--- config.mk ---
export PLATFORM = asap7
export DESIGN_NAME = alu_arbiter
export DESIGN_NICKNAME = d
export VERILOG_FILES = /design/src/rtl/alu_pkg.sv /design/src/rtl/rr_arbiter.sv /design/src/rtl/alu_arbiter.sv
export SDC_FILE = /design/constraint.sdc
export NUM_CORES = 1
export LEC_CHECK = 0
export ABC_AREA = 1
export ABC_CLOCK_PERIOD_IN_PS = 290
export BUFFER_PORTS_ARGS = -buffer_cell BUFx2_ASAP7_75t_R
export CORE_ASPECT_RATIO = 0.75
export CORE_MARGIN = 1.5
export CORE_UTILIZATION = 50
export CORNER = BC
export DETAILED_ROUTE_END_ITERATION = 8
export GPL_TIMING_DRIVEN = 0
export PLACE_DENSITY = 0.82
export REMOVE_ABC_BUFFERS = 1
export SLEW_MARGIN = 10
export SYNTH_ARGS = -nofsm -noshare
export SYNTH_HDL_FRONTEND = slang
export SYNTH_HIERARCHICAL = 1
export SYNTH_MINIMUM_KEEP_SIZE = 0
export SYNTH_SLANG_ARGS = --single-unit
--- constraint.sdc ---
# times in ps, capacitances in fF
create_clock -name clk -period 290 [get_ports clk]
set_input_delay 0 -clock clk [delete_from_list [all_inputs] [get_ports clk]]
set_output_delay 0 -clock clk [all_outputs]
set_load 3 [all_outputs]
--- src/rtl/alu_pkg.sv ---
// ALU opcode encodings and legality check shared by the ALU arbiter slice.
package alu_pkg;

   typedef enum logic [3:0] {
      ALU_AND = 4'b0000,
      ALU_OR  = 4'b0001,
      ALU_ADD = 4'b0010,
      ALU_SUB = 4'b0110,
      ALU_NOR = 4'b1100
   } alu_op_t;

   function automatic logic alu_op_legal(input logic [3:0] op);
      case (op)
         ALU_AND, ALU_OR, ALU_ADD, ALU_SUB, ALU_NOR: return 1'b1;
         default:                                     return 1'b0;
      endcase
   endfunction

endpackage

--- src/rtl/rr_arbiter.sv ---
// Round-robin arbiter: one-hot grant to the first requester at/after the pointer.
module rr_arbiter #(
   parameter int NREQ = 2
) (
   input  logic                                    clk,
   input  logic                                    rst_n,
   input  logic [NREQ-1:0]                         i_req,
   input  logic                                    i_adv,
   output logic [NREQ-1:0]                         o_grant,
   output logic [((NREQ > 1) ? $clog2(NREQ) : 1)-1:0] o_idx
);

   localparam int          PW = (NREQ > 1) ? $clog2(NREQ) : 1;
   localparam int unsigned NR = NREQ;

   logic [PW-1:0]   r_ptr;
   logic [NREQ-1:0] w_grant;
   logic [PW-1:0]   w_idx;
   logic            w_found;

   // Scan from the pointer with wrap-around; the first hit wins.
   always_comb begin
      w_grant = '0;
      w_idx   = '0;
      w_found = 1'b0;
      for (int unsigned k = 0; k < NR; k++) begin
         if (!w_found && i_req[(32'(r_ptr) + k) % NR]) begin
            w_found = 1'b1;
            w_idx   = PW'((32'(r_ptr) + k) % NR);
            w_grant[(32'(r_ptr) + k) % NR] = 1'b1;
         end
      end
   end

   always_ff @(posedge clk or negedge rst_n) begin
      if (!rst_n) begin
         r_ptr <= '0;
      end else if (i_adv) begin
         r_ptr <= (32'(w_idx) == NR - 1) ? '0 : w_idx + 1'b1;
      end
   end

   assign o_grant = w_grant;
   assign o_idx   = w_idx;

endmodule

--- src/rtl/alu_arbiter.sv ---
// Shares one combinational ALU among NREQ requesters: round-robin accept,
// registered issue to the ALU, registered capture of the result.
module alu_arbiter
   import alu_pkg::*;
#(
   parameter int NREQ  = 2,
   parameter int WIDTH = 64
) (
   input  logic                  clk,
   input  logic                  rst_n,
   input  logic                  flush,
   input  logic [NREQ-1:0]       req_valid,
   output logic [NREQ-1:0]       req_ready,
   input  logic [NREQ*WIDTH-1:0] req_a,
   input  logic [NREQ*WIDTH-1:0] req_b,
   input  logic [NREQ*4-1:0]     req_op,
   output logic [NREQ-1:0]       rsp_valid,
   output logic [WIDTH-1:0]      rsp_result,
   output logic                  rsp_zero,
   output logic                  rsp_err,
   output logic [WIDTH-1:0]      alu_a,
   output logic [WIDTH-1:0]      alu_b,
   output logic [3:0]            alu_op,
   input  logic [WIDTH-1:0]      alu_result,
   input  logic                  alu_zero,
   output logic                  busy
);

   localparam int          PW = (NREQ > 1) ? $clog2(NREQ) : 1;
   localparam int unsigned NR = NREQ;
   localparam int unsigned WU = WIDTH;

   logic [NREQ-1:0]  w_grant;
   logic [PW-1:0]    w_gnt_idx;
   logic             w_accept;
   logic [WIDTH-1:0] w_sel_a;
   logic [WIDTH-1:0] w_sel_b;
   logic [3:0]       w_sel_op;
   logic             w_sel_legal;
   logic [WIDTH-1:0] w_cap_val;
   logic             w_unused_zero;

   logic [WIDTH-1:0] r_alu_a;
   logic [WIDTH-1:0] r_alu_b;
   logic [3:0]       r_alu_op;
   logic [PW-1:0]    r_iss_id;
   logic             r_iss_legal;
   logic             r_busy;
   logic [NREQ-1:0]  r_rsp_valid;
   logic [WIDTH-1:0] r_rsp_result;
   logic             r_rsp_zero;
   logic             r_rsp_err;

   // The ALU's own zero flag is not trusted; zero is recomputed on the captured value.
   assign w_unused_zero = alu_zero;

   rr_arbiter #(.NREQ(NREQ)) u_rr (
      .clk     (clk),
      .rst_n   (rst_n),
      .i_req   (req_valid),
      .i_adv   (w_accept),
      .o_grant (w_grant),
      .o_idx   (w_gnt_idx)
   );

   assign req_ready = w_grant & {NREQ{~flush & rst_n}};
   assign w_accept  = |req_ready;

   always_comb begin
      w_sel_a  = '0;
      w_sel_b  = '0;
      w_sel_op = '0;
      for (int unsigned i = 0; i < NR; i++) begin
         if (w_grant[i]) begin
            w_sel_a  = req_a[i*WU +: WIDTH];
            w_sel_b  = req_b[i*WU +: WIDTH];
            w_sel_op = req_op[i*4 +: 4];
         end
      end
      w_sel_legal = alu_op_legal(w_sel_op);
   end

   always_ff @(posedge clk or negedge rst_n) begin
      if (!rst_n) begin
         r_alu_a     <= '0;
         r_alu_b     <= '0;
         r_alu_op    <= ALU_ADD;
         r_iss_id    <= '0;
         r_iss_legal <= 1'b0;
         r_busy      <= 1'b0;
      end else begin
         r_busy <= w_accept;
         if (w_accept) begin
            r_alu_a     <= w_sel_legal ? w_sel_a : '0;
            r_alu_b     <= w_sel_legal ? w_sel_b : '0;
            r_alu_op    <= w_sel_legal ? w_sel_op : ALU_ADD;
            r_iss_id    <= w_gnt_idx;
            r_iss_legal <= w_sel_legal;
         end
      end
   end

   assign w_cap_val = r_iss_legal ? alu_result : '0;

   // A flush at the capture edge kills the issue-stage op; result flags hold.
   always_ff @(posedge clk or negedge rst_n) begin
      if (!rst_n) begin
         r_rsp_valid  <= '0;
         r_rsp_result <= '0;
         r_rsp_zero   <= 1'b0;
         r_rsp_err    <= 1'b0;
      end else begin
         r_rsp_valid <= '0;
         if (r_busy && !flush) begin
            r_rsp_valid  <= {{(NREQ-1){1'b0}}, 1'b1} << r_iss_id;
            r_rsp_result <= w_cap_val;
            r_rsp_zero   <= (w_cap_val == '0);
            r_rsp_err    <= ~r_iss_legal;
         end
      end
   end

   assign alu_a      = r_alu_a;
   assign alu_b      = r_alu_b;
   assign alu_op     = r_alu_op;
   assign busy       = r_busy;
   assign rsp_valid  = r_rsp_valid;
   assign rsp_result = r_rsp_result;
   assign rsp_zero   = r_rsp_zero;
   assign rsp_err    = r_rsp_err;

endmodule
==> summary.txt <==
Outcome
  • Outcome: finished with violations
  • Failing checks: hold timing, setup timing

Route
  • Drt wl/cell: 2.82 um
  • DR pass1 iterations: 4
  • M2 Wirelength: 1.93 mm
  • Starting DRC count in detailed routing: 588
  • M3 wire length: 4.34 mm
  • Via-to-Cell Ratio: 7.04
  • Detail Route M4 WL: 1.46 mm
  • Highest Signal Layer: M6
  • Final wirelength: 8.70 mm
  • Drt drc: 0
  • Overall via count from detail_route: 21700
  • Antenna Nets Post-Route: 0

Placed design
  • Port bufs: 535
  • HPWL Detailed: 3.83 mm
  • Final Wtd Congestion: 0.583

Global route
  • Largest net degree at the start of global routing: 84
  • Total GRT Usage: 0.159
  • Number of global-route vias before repair: 16300
  • First-pass GRT wire length: 9.09 mm
  • Total global routing overflow: 0

Power and ir drop
  • Switching share of power: 0.390
  • Reg power frac: 0.272
  • Logic gate share of total power: 0.500
  • NetSw: 1.69 mW
  • Pwr Total: 4.34 mW
  • Int Pwr: 2.65 mW
  • Clock group share of total power: 0.228
  • Pwr Density: 14700 nW/um2
  • Peak VDD IR: 6270 uV
  • LEAKAGE: 157 nW

Final layout
  • Share of cells above drive strength 1: 0.542
  • ANT cells: 0
  • FILL cells: 822
  • Storage cell area: 77.3 um2
  • Nets: 3280
  • Area growth syn-to-layout: 77.6%
  • Multi-input gate area: 65.0 um2

STA
  • Setup-failing EPs final: 77
  • Worst-Margin Slew: 191 ps
  • Final setup margin: -35.4 ps
  • Final min period: 325 ps
  • Max Clk Rate: 3.07 GHz
  • Max-slew headroom: 0.402
  • Final Max Tran Viols: 0
  • Final period util: 1.12
  • Layout Skew: 6.46 ps
  • Worst hold slack: -45.5 ps
  • Final hold vios: 74

Die
  • Initial core utilization: 0.505
  • I/O pins: 537
  • Core area: 329 um2
  • Die ar.: 452 um2
  • Die Y: 18.8 um
  • Width of the chip: 24.0 um
  • # rows: 58

CTS
  • # clock sinks: 204
  • Clock slew at reported path FFs: 16 ps
  • CTS max path bufs: 3
  • Clk root buf: BUFx4
  • Insertion delay to the later sink of the worst-skew pair: 73 ps
  • CTS tree: done
  • H-tree Lvls: 1
  • CTS buffer count: 24

Yosys
  • Sequential cell area fraction in the yosys report: 0.466
  • Synthesized instance count: 1270
  • Avg Cell Area, Syn: 0.131 um2
  • Synth cell types: 24
  • Synthesis Warnings: 33
  • Mapped cell area: 166 um2
  • Number of synthesized register bits: 204

Critical path
  • Setup CP Type: register to register
  • Crit path DAT: 391 ps
  • Setup crit end kind: register
  • Crit Path Max Fanout: 66
  • CP Data Required Time: 355 ps
  • Critical Path Start Type: register

Flow run
  • Max-cap viol count: 0

Min path
  • HP Class: input pin to register
==> per-stage QoR <==
| step | utilization | TNS (ps) | cells | instance area (um2) | worst slack (ps) |
|---|---|---|---|---|---|
| 2_1_floorplan | - | -106295 | 1390 | 167 | -745 |
| 3_5_place_dp | 0.659 | -6406 | 2067 | 217 | -105 |
| 4_1_cts | 0.775 | 0 | 2542 | 255 | 3.87 |
| 3_3_place_gp | 0.636 | -142676 | 2041 | 209 | -984 |
| 6_report | 0.897 | -831 | 3079 | 295 | -35.4 |
| 5_1_grt | 0.897 | -507 | 3079 | 295 | -15.0 |
==> registers in the layout (all words and copies together), names as in the netlist <==
| register | count |
|---|---|
| u_rr/r_ptr | 1 |
| alu_op | 4 |
| alu_b | 64 |
| rsp_result | 64 |
| rsp_err | 1 |
| rsp_valid | 2 |
| r_iss_id | 1 |
| busy | 1 |
| alu_a | 64 |
| r_iss_legal | 1 |
| rsp_zero | 1 |
==> worst max-delay path, stage by stage (launching register included) <==
cell and delay, ps:
DFFASRHQNx1 47, AOI21x1 18, BUFx6f 16, INVx3 8
NAND2x2 19, INVx3 26, BUFx16f 28, AO22x1 46
BUFx2 15, BUFx2 13, INVx1 5, BUFx2 13
OAI21x1 7
==> path summary, 6_finish.rpt <==
check                           start        endpoint  slack, ps  cells past startpoint
max reg2reg                u_rr/r_ptr       alu_b[46]        -35                     12
min reg2reg                  r_iss_id    rsp_valid[0]         43                      1
min in group asynchronous       rst_n  rsp_result[14]          3                      5
max                        u_rr/r_ptr       alu_b[46]        -35                     12
min                        req_b[105]       alu_b[41]        -46                      4
max in group asynchronous       rst_n       alu_b[43]        158                      6
==> cells in the final DEF (no fill, tap or decap), types with 11 or more instances in the layout <==
cell / instances
BUFx2: 1481
INVx1: 358
DFFASRHQNx1: 204
TIEHIx1: 204
OAI21x1: 148
NAND2x1: 147
AO22x1: 128
AO21x1: 67
AND3x1: 60
NOR2x1: 26
BUFx8: 25
BUFx3: 24
OA21x2: 13
AOI21x1: 12
BUFx16f: 11
==> final cells by class <==
type,instances,share of cell area
multi-input combinational,618,0.220
clock inverter,1,0.00109
clock buffer,42,0.0220
tie,204,0.0302
inverter,365,0.0546
timing repair buffer,1529,0.398
sequential,204,0.262
tap,116,0.0115
==> power groups by stage <==
stage / logic [mW] / clock network, mW / registers [mW]
global route: 2.21 / 1.01 / 1.18
detailed placement: 1.52 / 0 / 1.18
CTS: 1.75 / 0.959 / 1.16
finish: 2.17 / 0.989 / 1.18
global placement: 1.56 / 0 / 1.18
floorplan: 1.05 / 0 / 1.17
==> per-layer routing <==
layer	GRT usage	up-vias
M3	0.333	3081
M7	0	-
M5	0.0834	6
M4	0.0683	732
M6	0	0
M1	-	7089
M2	0.299	10800
==> repair_timing <==
item	in CTS	in global routing
setup buffers	9	21
pin swaps	3	0
setup endpoints to repair	127	59
resized for setup	3	9
hold endpoints to repair	407	190
hold buffers	424	514
cloned	1	2
==> cell usage after synthesis (all sizes together) <==
| master | n | area, um2 |
|---|---|---|
| INV | 365 | 16.0 |
| NOR2 | 27 | 2.36 |
| OAI21 | 148 | 17.3 |
| AND3 | 60 | 5.25 |
| TIEHI | 2 | 0.0875 |
| NAND2 | 150 | 13.2 |
| OA21 | 13 | 1.33 |
| NAND3 | 1 | 0.160 |
| OR2 | 1 | 0.0875 |
| NOR3 | 1 | 0.160 |
| AND4 | 1 | 0.102 |
| AO22 | 128 | 16.8 |
| AO32 | 1 | 0.117 |
| AND2 | 7 | 0.612 |
| AO21 | 67 | 5.86 |
| BUF | 82 | 7.99 |
| DFFASRHQN | 204 | 77.3 |
| AOI21 | 12 | 1.40 |
==> cell families after synthesis <==
kind of cell / after synthesis / share of synthesized area
buffers and inverters: 447 / 0.145
and+or+nand+nor: 248 / 0.132
AOI/OAI and AO/OA: 369 / 0.257
DFF: 204 / 0.466
other: 2 / 0.000527
Power figures use the tool's default switching activity.
